===== src/rtl/apb_sram_requester.sv =====
// apb_sram_requester: APB requester that turns one accepted command into one
// SETUP+ACCESS transfer, absorbs PREADY wait states and returns read data
// plus PSLVERR status as a one-cycle response pulse.
// Optional feature macro: APB_REQ_TIMEOUT_EN (bounds the ACCESS wait to
// TIMEOUT_CYCLES cycles and reports an error on expiry).
module apb_sram_requester #(
    parameter int ADDR_WIDTH     = 32,
    parameter int DATA_WIDTH     = 32,
    parameter int TIMEOUT_CYCLES = 16
) (
    input  logic                  pclk,
    input  logic                  prst,
    input  logic                  cmd_valid,
    output logic                  cmd_ready,
    input  logic                  cmd_write,
    input  logic [ADDR_WIDTH-1:0] cmd_addr,
    input  logic [DATA_WIDTH-1:0] cmd_wdata,
    output logic                  rsp_valid,
    output logic [DATA_WIDTH-1:0] rsp_rdata,
    output logic                  rsp_err,
    output logic                  psel,
    output logic                  penable,
    output logic                  pwrite,
    output logic [ADDR_WIDTH-1:0] paddr,
    output logic [DATA_WIDTH-1:0] pwdata,
    input  logic [DATA_WIDTH-1:0] prdata,
    input  logic                  pready,
    input  logic                  pslverr
);

    typedef enum logic [1:0] {
        IDLE   = 2'd0,
        SETUP  = 2'd1,
        ACCESS = 2'd2
    } state_t;

    state_t                state_reg, state_next;
    logic                  cmd_ready_reg, cmd_ready_next;
    logic                  psel_reg, psel_next;
    logic                  penable_reg, penable_next;
    logic                  pwrite_reg, pwrite_next;
    logic [ADDR_WIDTH-1:0] paddr_reg, paddr_next;
    logic [DATA_WIDTH-1:0] pwdata_reg, pwdata_next;
    logic                  rsp_valid_reg, rsp_valid_next;
    logic [DATA_WIDTH-1:0] rsp_rdata_reg, rsp_rdata_next;
    logic                  rsp_err_reg, rsp_err_next;
    logic                  timeout_hit;

`ifdef APB_REQ_TIMEOUT_EN
    localparam int CNT_W = $clog2(TIMEOUT_CYCLES + 1);

    logic [CNT_W-1:0] wait_cnt_reg;

    // Count consecutive ACCESS cycles with pready low; cleared outside ACCESS,
    // so it starts from zero on every SETUP->ACCESS step.
    always_ff @(posedge pclk) begin
        if (prst || state_reg != ACCESS) begin
            wait_cnt_reg <= '0;
        end else if (!pready) begin
            wait_cnt_reg <= wait_cnt_reg + 1'b1;
        end
    end

    // The last allowed wait cycle: abort at the edge closing it unless pready wins.
    assign timeout_hit = (state_reg == ACCESS) && !pready &&
                         (wait_cnt_reg == CNT_W'(TIMEOUT_CYCLES - 1));
`else
    assign timeout_hit = 1'b0;
`endif

    // State and registered-output update; reset abandons any transfer in flight.
    always_ff @(posedge pclk) begin
        if (prst) begin
            state_reg     <= IDLE;
            cmd_ready_reg <= 1'b0;
            psel_reg      <= 1'b0;
            penable_reg   <= 1'b0;
            pwrite_reg    <= 1'b0;
            paddr_reg     <= '0;
            pwdata_reg    <= '0;
            rsp_valid_reg <= 1'b0;
            rsp_rdata_reg <= '0;
            rsp_err_reg   <= 1'b0;
        end else begin
            state_reg     <= state_next;
            cmd_ready_reg <= cmd_ready_next;
            psel_reg      <= psel_next;
            penable_reg   <= penable_next;
            pwrite_reg    <= pwrite_next;
            paddr_reg     <= paddr_next;
            pwdata_reg    <= pwdata_next;
            rsp_valid_reg <= rsp_valid_next;
            rsp_rdata_reg <= rsp_rdata_next;
            rsp_err_reg   <= rsp_err_next;
        end
    end

    // Next-state and next-output decode; everything holds unless a transition changes it.
    always_comb begin
        state_next     = state_reg;
        cmd_ready_next = cmd_ready_reg;
        psel_next      = psel_reg;
        penable_next   = penable_reg;
        pwrite_next    = pwrite_reg;
        paddr_next     = paddr_reg;
        pwdata_next    = pwdata_reg;
        rsp_valid_next = 1'b0;
        rsp_rdata_next = rsp_rdata_reg;
        rsp_err_next   = rsp_err_reg;

        case (state_reg)
            IDLE: begin
                cmd_ready_next = 1'b1;
                if (cmd_valid && cmd_ready_reg) begin
                    state_next     = SETUP;
                    cmd_ready_next = 1'b0;
                    psel_next      = 1'b1;
                    penable_next   = 1'b0;
                    pwrite_next    = cmd_write;
                    paddr_next     = cmd_addr;
                    pwdata_next    = cmd_wdata;
                end
            end
            SETUP: begin
                state_next   = ACCESS;
                psel_next    = 1'b1;
                penable_next = 1'b1;
            end
            ACCESS: begin
                if (pready) begin
                    state_next     = IDLE;
                    cmd_ready_next = 1'b1;
                    psel_next      = 1'b0;
                    penable_next   = 1'b0;
                    rsp_valid_next = 1'b1;
                    rsp_rdata_next = pwrite_reg ? '0 : prdata;
                    rsp_err_next   = pslverr;
                end else if (timeout_hit) begin
                    state_next     = IDLE;
                    cmd_ready_next = 1'b1;
                    psel_next      = 1'b0;
                    penable_next   = 1'b0;
                    rsp_valid_next = 1'b1;
                    rsp_rdata_next = '0;
                    rsp_err_next   = 1'b1;
                end
            end
            default: begin
                state_next     = IDLE;
                cmd_ready_next = 1'b0;
                psel_next      = 1'b0;
                penable_next   = 1'b0;
            end
        endcase
    end

    assign cmd_ready = cmd_ready_reg;
    assign psel      = psel_reg;
    assign penable   = penable_reg;
    assign pwrite    = pwrite_reg;
    assign paddr     = paddr_reg;
    assign pwdata    = pwdata_reg;
    assign rsp_valid = rsp_valid_reg;
    assign rsp_rdata = rsp_rdata_reg;
    assign rsp_err   = rsp_err_reg;

endmodule


===== config.mk =====
export PLATFORM = ihp-sg13g2
export DESIGN_NAME = apb_sram_requester
export DESIGN_NICKNAME = d
export VERILOG_FILES = /design/src/rtl/apb_sram_requester.sv
export SDC_FILE = /design/constraint.sdc
export NUM_CORES = 1
export LEC_CHECK = 0
export BUFFER_PORTS_ARGS = -buffer_cell sg13g2_buf_2
export CAP_MARGIN = 5
export CORE_AREA = 20 20 143 177
export CTS_BUF_LIST = sg13g2_buf_16
export CTS_CLUSTER_SIZE = 5
export DETAILED_ROUTE_END_ITERATION = 12
export DIE_AREA = 0 0 163 197
export GPL_ROUTABILITY_DRIVEN = 0
export PLACE_DENSITY = 0.88
export SYNTH_ARGS = -nofsm -noshare
export SYNTH_HDL_FRONTEND = slang
export SYNTH_SLANG_ARGS = --single-unit

===== constraint.sdc =====
create_clock -name pclk -period 1.2 [get_ports pclk]
set_clock_uncertainty 0.1 [all_clocks]
set_input_delay 0.06 -clock pclk [delete_from_list [all_inputs] [get_ports pclk]]
set_output_delay 0.06 -clock pclk [all_outputs]
set_load 0.02 [all_outputs]

* Word level (Yosys, flattened, before mapping)
Cells that the tools add are included.
** Cells by class
- Reduce and logical (&&, ||, !) cells :: 7
- Mux-type cells :: 15
- Equal/unequal tests :: 4
- Bitwise operators :: 2
** Operator list (number)
- $mux W32 :: 2
- $pmux W1 S3 :: 3
- $reduce_and A2 Y1 :: 4
- $mux W1 :: 7
- $pmux W2 S3 :: 1
- $mux W2 :: 2
- $ne A2 B2 Y1 const B :: 2
- $eq A2 B1 Y1 const B :: 1
- $eq A2 B2 Y1 const B :: 1
- $logic_not A2 Y1 :: 1
- $not A1 Y1 :: 2
- $reduce_or A2 Y1 :: 1
- $logic_and A1 B1 Y1 :: 1
** Word-level totals
- Logic and storage cells :: 38
- Input bits :: 102
- Output and inout port bits :: 102
- Flip-flop bits (word level) :: 104

* Depth between registers and ports, before layout
Gate-level depths: netlist (run 1).
- Word-level depth :: 3
- Mapped depth :: 7
- Gate-level depth less buffers :: 3

* Worst setup path after synthesis (run 1)
OpenSTA, ideal clock, no wires.
- Path type :: flip-flop to flip-flop
- Start :: register state_reg[1]
- End :: register paddr_reg[0], in the netlist paddr[0]
- Clock period less this slack :: 1.058 ns
- Data arrival time :: 0.836 ns
- Buffers on the path :: 4
- Stages on the path, launching flop included :: 7
- Data required time :: 0.978 ns
- Setup time :: 0.122 ns
- Setup slack :: 0.142 ns
- Cell sequence :: dfrbpq_1 buf_8 nor3_2 buf_8 buf_16 buf_16 mux2_1
** On the way
- Cells in the longest elaborated chain, start to end :: 2
** RTL lines
- from (decl) :: RTL line 37 : state_t state_reg, state_next;
- from (signal assigned) :: RTL line 85 : state_reg <= state_next;
- $logic_not A2 Y1 :: RTL line 111 : case (state_reg)
- $reduce_and A2 Y1 (no source line)
- to (signal assigned) :: RTL line 90 : paddr_reg <= paddr_next;
- to (decl) :: RTL line 42 : logic [ADDR_WIDTH-1:0] paddr_reg, paddr_next;
Every way passes these cells.
A chain may end at the register's enable or synchronous reset.

* Worst setup path in the final report (run 1)
- Start :: input pready
- End :: register rsp_rdata_reg[14], in the netlist rsp_rdata[14]
** On the way
- Cells in the longest elaborated chain, start to end :: 1
** RTL lines
- from (decl) :: RTL line 27 : input logic pready,
- $reduce_and A2 Y1 (no source line)
- to (signal assigned) :: RTL line 93 : rsp_rdata_reg <= rsp_rdata_next;
- to (decl) :: RTL line 45 : logic [DATA_WIDTH-1:0] rsp_rdata_reg, rsp_rdata_next;
Every way passes these cells.

==> results of run 1 <==
-- worst max-delay path: cells and delay by family --
kind            cells  cell delay [ps]
buf+inv             4              720
compound gates      1              110
simple gates        2              250
-- area by class of cell --
class / count / area (sq um)
flip-flops and latches: 103 / 5046
inverters: 2 / 10.89
multi-input cells: 340 / 3692
repair buffers: 342 / 3611
clock inverters: 9 / 48.99
fillers: 711 / 4580
clock buffers: 17 / 771.1
tie cells: 103 / 747.5
-- final timing paths --
path,slack (ps),depth (start not counted),start,to
setup reg to reg,60,5,cmd_ready,pwdata[2]
hold reg to reg,190,2,rsp_rdata[12],rsp_rdata[12]
setup / recovery,40,7,pready,rsp_rdata[14]
hold / removal,20,3,cmd_wdata[12],pwdata[12]
-- where the power goes --
part           internal, mW  total, mW  switching (mW)
clock                  2.07       3.10            1.03
sequential             4.83       4.88          0.0520
combinational         0.554      0.976           0.421
total                  7.45       8.95            1.50
-- logic make-up (layout without fill, tap and decap cells) --
logic type	Yosys count	count (layout)	share of synthesized area, %
other cells	1	103	0.07661
flops	103	103	53.27
simple gates	237	237	22.18
compound gates	37	37	4.156
mux	66	66	12.64
buf+inv	42	370	7.681
-- repair_timing --
item | in CTS | in global routing
hold endpoints to repair | 67 | 7
resized for setup | 2 | 4
endpoints found under the setup margin | 11 | 15
setup buffers | 0 | 0
hold buffers | 67 | 7
-- metal layers --
layer | share of wire, % | up-vias | track usage (%)
Metal5 | 0.087 | - | 0
Metal4 | 4.9 | 2 | 0.5894
Metal3 | 39 | 166 | 13.93
Metal2 | 56 | 2240 | 26.49
Metal1 | - | 2401 | -
-- through the flow --
step                      TNS, ps  hold WS [ps]  instances
final                           0         23.52        916
after global routing       -3.071        -1.457        916
after CTS                       0        0.3808        909
after detailed placement   -287.5         138.9        816
after global placement          0         137.5        815
after floorplan                 0         65.06        588
-- layout by cell type, fill, tap and decap left out, types with 23 or more instances in the layout --
cell type / count
nand2b_1: 31
dfrbpq_1: 103
a21oi_1: 23
tiehi: 103
dlygate4sd3_1: 74
nor2b_1: 163
mux2_1: 66
nand2_1: 33
buf_2: 214
buf_1: 47
==> run metrics, run 1 <==
outcome finished with violations; failing checks fanout limit; IO Count 204; Inserted Diodes 0; number of global-route vias before repair around 4,800; Power, Total approximately 9.0 mW; CTS tree built; worst slew margin relative to its limit between 90% and 100%; Worst-Skew Late Latency 210 ps; minimum clock period approximately 1200 ps; final setup vio count 0; gr usage total 9.887%; drt wl/cell 27.52 um; Vias/cell 5.250; hpwl dp 17,440 um; total placed instance area around 0.012 sq mm; Syn-to-layout area delta 47.02%; Synth area leaders dfrbpq_1, nor2b_1, mux2_1; I/O Buffers a little over 200; clk root buf buf_16; Crit Path Category in -> reg; Worst Path Max Fanout 8; commonest cells in the netlist nor2b_1, dfrbpq_1, mux2_1; Cell Chain, Critical Path dlygate4sd3_1 -> buf_2 -> nand3b_1 -> buf_4 -> buf_1 -> nand2b_1 -> a21oi_1; post-synth top area cell dfrbpq_1; Cells after Synth approximately 490; syn avg cell area 19.49 sq um; Crit. End Element flop; Final Hold Viols 0; tap cell count 0; Netlist cell types 20; Hold Crit Class in -> reg; RSZ-0062 raised after global routing true; Design Area, Final between 0.01 and 0.015 sq mm; #FFs+latches synth 103; max-fanout violation count 1; startpoint types input pin; Core Area between 0.015 and 0.02 sq mm; Routed Metal3 length approximately 9900 um; register area share after synthesis a little over half; Rows 40; Final Max Slew Viols 0; Main synth FF type dfrbpq_1; initial DRC count around 360; clock buffer depth 2; Metal2 wire length around 14,000 um; Worst-path clk slew approximately 30 ps; most common cell in the synthesized netlist nor2b_1; GR Overflow Total 0; Synth top area share between 50% and 60%; Die ar. 0.03211 sq mm; share of cells above drive strength 1 between 20% and 30%; routed vias around 4,800; die width ~160 um; largest net degree at the start of global routing 17; fin nets 1,011; Worst path max stage delay ~360 ps; Metal4 wire length between 1000 and 1500 um; Arr. time, crit path between 1000 and 1500 ps; VDD IR max 0.01550 V; antenna-violating nets left 0; CP max-delay cell dlygate4sd3_1; slew at the pin closest to its max-slew limit between 150 and 200 ps; first-pass GRT wire length 35,270 um; Total Wirelength 25,210 um; fin util approximately 75%; CP required 1170 ps; CTS H-Tree Depth 4; pre-CTS WS -39.03 ps; Die Height about 200 um; initial antenna violation count 0; TritonRoute pass-1 iters 4; DRC violations left 0; Final period util 96.76%; maxcap violations 0; synth warn 1; Power Dens Cells between 600 and 700 mW/mm^2; CTS sink cnt around 100; Netlist Area Pre-Place 0.009473 sq mm; PnR worst setup slack just under 40 ps; Initial Utilization roughly 51%; Inserted Clock Buffers 17; Pleak 421.0 nW; fmax about 860 MHz
(Power assumes the default switching activity.)
==> run 2, diff against run 1 <==
--- a/config.mk
+++ b/config.mk
@@ -14,6 +14,7 @@
 export DIE_AREA = 0 0 163 197
 export GPL_ROUTABILITY_DRIVEN = 0
 export PLACE_DENSITY = 0.88
+export RECOVER_POWER = 25
 export SYNTH_ARGS = -nofsm -noshare
 export SYNTH_HDL_FRONTEND = slang
 export SYNTH_SLANG_ARGS = --single-unit
==> constraint.sdc (replaced) <==
create_clock -name pclk -period 1.2 [get_ports pclk]
set_clock_uncertainty 0.1 [all_clocks]
set_input_delay 0.06 -clock pclk [delete_from_list [all_inputs] [get_ports pclk]]
set_output_delay 0.06 -clock pclk [all_outputs]
set_load 0.005 [all_outputs]
==> run 2 against run 1 <==
The flow still finishes with violations (fanout limit). Fmax increased by 0.67%. Sequential power about the same. Utilization decreased by 0.49 points. Worst hold slack got worse by 1.3 ps. Die area unchanged. Critical path type unchanged. Critical endpoint unchanged. Largest power group unchanged. Highest routed layer unchanged.
==> run metrics, run 2 (synthesized netlist as in run 1, its figures left out) <==
outcome finished with violations; failing checks fanout limit; TritonRoute pass-1 iters 5; Switching Share 16.09%; hold path depth 3; number of global-route vias before repair between 4,000 and 5,000; dpl cells about 800; Crit. End Element flop; tap cell count 0; Hold Crit Class in -> reg; final std cells w/o fill approximately 920; first-pass GRT wire length between 30,000 and 40,000 um; crit path buf inv count 4; Crit Path Category in -> reg; clk root buf buf_16; antenna-violating nets left 0; Worst path max stage delay about 350 ps; Routed Metal3 length 9867 um; Sw Pwr 1.426 mW; CP max-delay cell dlygate4sd3_1; die width between 150 and 200 um; Metal2 wire length roughly 14,000 um; Core Area 0.01851 sq mm; Die Height 197 um; Inserted Diodes 0; Reg-to-Reg End pwdata[26]; Syn-to-layout area delta 46.06%; Pleak 418.7 nW; Total Wirelength about 25,000 um; gr usage total 9.887%; Setup Fix Bufs, Post-CTS 0; I/O Buffers between 200 and 250; max-fanout violation count 1; maxcap violations 0; VDD IR max around 0.015 V; Die ar. between 0.03 and 0.04 sq mm; fmax about 870 MHz; CP required approximately 1200 ps; initial DRC count 340; most common cell after layout, fill and taps aside buf_2; commonest non-fill, non-tap cells in the layout buf_2, nor2b_1, dfrbpq_1, tiehi, buf_1; share of cells above drive strength 1 between 20 and 25%; worst hold path startpoint cmd_wdata[12]; fillcell total 740; Arr. time, crit path ~1100 ps; slew at the pin closest to its max-slew limit around 180 ps; CTS H-Tree Depth 4; initial antenna violation count 0; Endpoint, Worst Hold pwdata[12]; Power, Total between 8 and 9 mW; Largest delay share family, worst path buffers and inverters; Final Max Slew Viols 0; hpwl dp ~17,000 um; Worst-Skew Late Latency about 210 ps; Clock power frac between 30% and 40%; largest net degree at the start of global routing 17; fin nets between 1,000 and 1,500; DRC violations left 0; sequential power share 55.1%; fin util between 70% and 80%; R2R Setup Slk 70 ps; final setup vio count 0; Rows 40; Inserted Clock Buffers 17; Cell Chain, Critical Path dlygate4sd3_1 -> buf_2 -> nand3b_1 -> buf_4 -> buf_1 -> nand2b_1 -> a21oi_1; Vias/cell 5.236; Worst Path Max Fanout 8; Power Dens Cells 640.7 mW/mm^2; Comb pwr share 10.0%; R2R cell count 6; Pint about 7.4 mW; CTS tree built; Critical R2R Launch cmd_ready; CTS sink cnt ~100; routed vias approximately 4,800; Worst-path clk slew 30 ps; clock buffer depth 2; Metal4 wire length around 1200 um; worst slew margin relative to its limit approximately 93%; RSZ-0062 raised after global routing true; GR Overflow Total 0; Final Hold Viols 0; minimum clock period ~1200 ps; drt wl/cell 27.42 um; startpoint types input pin; Initial Utilization between 50% and 60%; IO Count 204; Final period util between 90% and 100%
## run 2: what timing repair did
action,CTS,global route
pin swaps,0,0
endpoints found under the hold margin,67,7
hold buffers,67,7
setup endpoints to repair,11,15
gates resized for setup,2,4
## run 2: through the flow
stage | TNS, ps | setup slack [ps] | instance area, sq um | hold slack (ps)
4_1_cts | 0 | 33.71 | 13800 | 0.3808
2_1_floorplan | 0 | 199.2 | 10210 | 65.06
3_5_place_dp | -287.5 | -39.03 | 11880 | 138.9
3_3_place_gp | 0 | 59.02 | 11870 | 137.5
5_1_grt | -3.071 | -3.071 | 13840 | -1.457
6_report | 0 | 46.62 | 13840 | 22.26
## run 2: metal layers
metal / global-route usage [%] / share of wire (%)
Metal2: 26.49 / 56
Metal3: 13.93 / 39
Metal4: 0.5894 / 4.8
Metal5: 0 / 0.088
## run 2: worst max path at each step
stage | cells after the start | end | from | slack [ps]
final | 7 | rsp_rdata[14] | pready | 50
after global routing | 7 | rsp_rdata[14] | pready | -3
after floorplan | 6 | paddr[0] | state_reg[1] | 200
after detailed placement | 5 | paddr[10] | cmd_ready | -40
after CTS | 5 | paddr[10] | cmd_ready | 30
after global placement | 5 | paddr[6] | cmd_ready | 60
## run 2: power by group through the flow
stage	combinational [mW]	sequential [mW]	clock (mW)
floorplan	0.477	4.90	0
global placement	0.692	4.91	0
detailed placement	0.712	4.92	0
CTS	0.851	4.88	3.13
global route	0.954	4.89	3.25
finish	0.890	4.88	3.09
## run 2: cell type report
cell class	count	area, sq um	area share (%)
clock buffers	17	771.1	5.573
clock inverters	9	48.99	0.3541
inverters	2	10.89	0.07868
multi-input cells	340	3692	26.69
flip-flops and latches	103	5046	36.47
tie cells	103	747.5	5.403
repair buffers	342	3520	25.44
## run 2: worst register-to-register path, delay by kind of cell, from the launching register on
family	cells	stage delay, ps
DFF	1	200
and+or+nand+nor	2	210
muxes	1	170
buffers and inverters	3	340
==> run 3, diff against run 2 <==
--- a/config.mk
+++ b/config.mk
@@ -5,16 +5,18 @@
 export SDC_FILE = /design/constraint.sdc
 export NUM_CORES = 1
 export LEC_CHECK = 0
+export ABC_AREA = 1
 export BUFFER_PORTS_ARGS = -buffer_cell sg13g2_buf_2
 export CAP_MARGIN = 5
-export CORE_AREA = 20 20 143 177
+export CORE_AREA = 20 20 137 168
 export CTS_BUF_LIST = sg13g2_buf_16
 export CTS_CLUSTER_SIZE = 5
 export DETAILED_ROUTE_END_ITERATION = 12
-export DIE_AREA = 0 0 163 197
+export DIE_AREA = 0 0 157 188
 export GPL_ROUTABILITY_DRIVEN = 0
 export PLACE_DENSITY = 0.88
 export RECOVER_POWER = 25
+export SKIP_LAST_GASP = 1
 export SYNTH_ARGS = -nofsm -noshare
 export SYNTH_HDL_FRONTEND = slang
 export SYNTH_SLANG_ARGS = --single-unit
==> run 3 against run 2 <==
The run still ends with fanout limit unresolved. Worst hold slack improved by 75 ps. Count of clock-buffer cells in the layout unchanged. Register-to-register slack got worse by 30 ps. Sequential power increased by 2%. Critical endpoint is now rsp_rdata[12]. Worst setup slack got worse by 26 ps. Cell count decreased by 0.11%. Largest cell class unchanged.
==> run metrics, run 3 <==
CP max-delay cell dlygate4sd3_1; outcome finished with violations; Syn-to-layout area delta 62.92%; Largest delay share family, worst path buffers and inverters; hpwl dp between 15,000 and 20,000 um; number of global-route vias before repair 4,865; register area share after synthesis 62.16%; Die ar. just under 0.03 sq mm; CP required approximately 1200 ps; max-fanout violation count 1; CTS tree built; worst hold path startpoint cmd_valid; syn avg cell area ~18 sq um; clock buffer depth 2; fmax between 800 and 900 MHz; #FFs+latches synth a little over 100; clk root buf buf_16; Worst-Skew Late Latency around 210 ps; Vias/cell 5.416; I/O Buffers 203; maxcap violations 0; initial DRC count between 300 and 400; PnR worst setup slack 20.81 ps; synth warn 1; Inserted Diodes 0; Core Area ~0.017 sq mm; most common cell in the synthesized netlist nor2_1; drt wl/cell between 20 and 30 um; Synth top area share roughly 62%; initial antenna violation count 0; Final Hold Viols 0; first-pass GRT wire length between 30,000 and 40,000 um; routed vias just under 5,000; Synth area leaders dfrbpq_1, nor2_1, nor3_1; Worst Path Max Fanout 8; Total Wirelength ~25,000 um; Final Max Slew Viols 0; Crit Path Category in -> reg; startpoint types input pin; Critical R2R Launch state_reg[0]; start point of the critical path pready; R2R Setup Slk around 40 ps; pre-CTS WS -36.76 ps; Power Dens Cells 683.3 mW/mm^2; commonest non-fill, non-tap cells in the layout buf_2, nor2_1, dfrbpq_1, tiehi, dlygate4sd3_1; crit path buf inv count 6; antenna-violating nets left 0; gr usage total between 10% and 20%; slew at the pin closest to its max-slew limit approximately 210 ps; Worst path max stage delay 350 ps; Worst-path clk slew 30 ps; CTS H-Tree Depth 4; Initial Utilization just under 50%; tap cell count 0; hold_ws 97.41 ps; IO Count 204; GR Overflow Total 0; share of cells above drive strength 1 23.50%; most common cell after layout, fill and taps aside buf_2; failing checks fanout limit; Rows 38; Final period util between 90% and 100%; Crit. End Element flop; commonest cells in the netlist nor2_1, dfrbpq_1, nor3_1; Power, Total 9.037 mW; TritonRoute pass-1 iters 5; largest net degree at the start of global routing 17; Cells after Synth approximately 460; fin nets around 1,000; Netlist Area Pre-Place ~0.0081 sq mm; post-synth top area cell dfrbpq_1; Netlist cell types 18; Arr. time, crit path around 1100 ps; CTS sink cnt between 100 and 150; Inserted Clock Buffers 17; VDD IR max between 0.01 and 0.015 V; minimum clock period 1179 ps; Main synth FF type dfrbpq_1; die width ~160 um; Die Height between 150 and 200 um; Cell Chain, Critical Path dlygate4sd3_1 -> buf_2 -> nand3_1 -> buf_4 -> inv_2 -> nand2_2 -> buf_4 -> buf_2 -> o21ai_1; DRC violations left 0; Pleak between 300 and 400 nW; fillcell total 675; final setup vio count 0; worst slew margin relative to its limit 91.57%; Hold Crit Class in -> reg
run 3: cell count changes in the layout (fill, tap and decap cells not counted), moves of 10 or more:
cell | before | now
nor2b_1 | 163 | 0
nor2_1 | 5 | 131
mux2_1 | 66 | 0
nor3_1 | 0 | 54
nand3_1 | 0 | 34
nand2b_1 | 31 | 0
o21ai_1 | 3 | 33
dlygate4sd3_1 | 74 | 100
a21oi_1 | 23 | 3
buf_1 | 97 | 83
a21oi_2 | 10 | 0
nor3_2 | 1 | 11
run 3: report_power, final:
part / internal (mW) / switching (mW)
logic: 0.495 / 0.472
clock network: 2.07 / 1.01
registers: 4.92 / 0.0740
run 3: final timing paths:
check / end / cells past startpoint
hold / removal: psel / 5
setup reg to reg: rsp_rdata[12] / 8
setup / recovery: rsp_rdata[12] / 9
hold reg to reg: rsp_rdata[28] / 2
run 3: cell type report:
type / instances / area [sq um] / share of cell area, %
clock buffer: 17 / 771.1 / 5.831
timing repair buffer: 364 / 3963 / 29.96
inverter: 9 / 54.43 / 0.4116
multi-input combinational: 310 / 2595 / 19.62
tie: 103 / 747.5 / 5.652
sequential: 103 / 5046 / 38.15
clock inverter: 9 / 48.99 / 0.3704
run 3: metrics by stage:
step / util, % / setup TNS, ps / cell area [sq um] / std cells
detailed placement: 64.40 / -190.7 / 10790 / 787
finish: 78.94 / 0 / 13230 / 915
global placement: 64.40 / 0 / 10790 / 787
floorplan: - / 0 / 8858 / 560
CTS: 79.13 / 0 / 13260 / 915
global route: 78.94 / -24.09 / 13230 / 915
run 3: cell families after synthesis:
logic type	after synthesis	synth area share, %
AO/OA/AOI/OAI	37	4.180
buffers and inverters	44	5.923
other	1	0.08941
flip-flops	103	62.16
AND/OR/NAND/NOR	273	27.65
run 3: what timing repair did:
item                                    in CTS  in global routing
endpoints found under the setup margin      27                 75
endpoints found under the hold margin       99                  0
pin swaps                                    0                  2
resized for setup                            0                 20
hold buffers                               100                  0
setup buffers                                2                  1
run 3: layer usage:
metal | global-route usage [%] | vias to the layer above | wire length, um
Metal1 | - | 2392 | -
Metal2 | 33.51 | 2278 | 14650
Metal3 | 12.75 | 284 | 8255
Metal4 | 2.417 | 2 | 2467
Metal5 | 0 | - | 1
run 3: worst min-delay path, cell delays in order:
cell	delay, ps
buf_2	70
nand2_1	50
nand2_1	90
nand2_1	50
a21oi_1	60
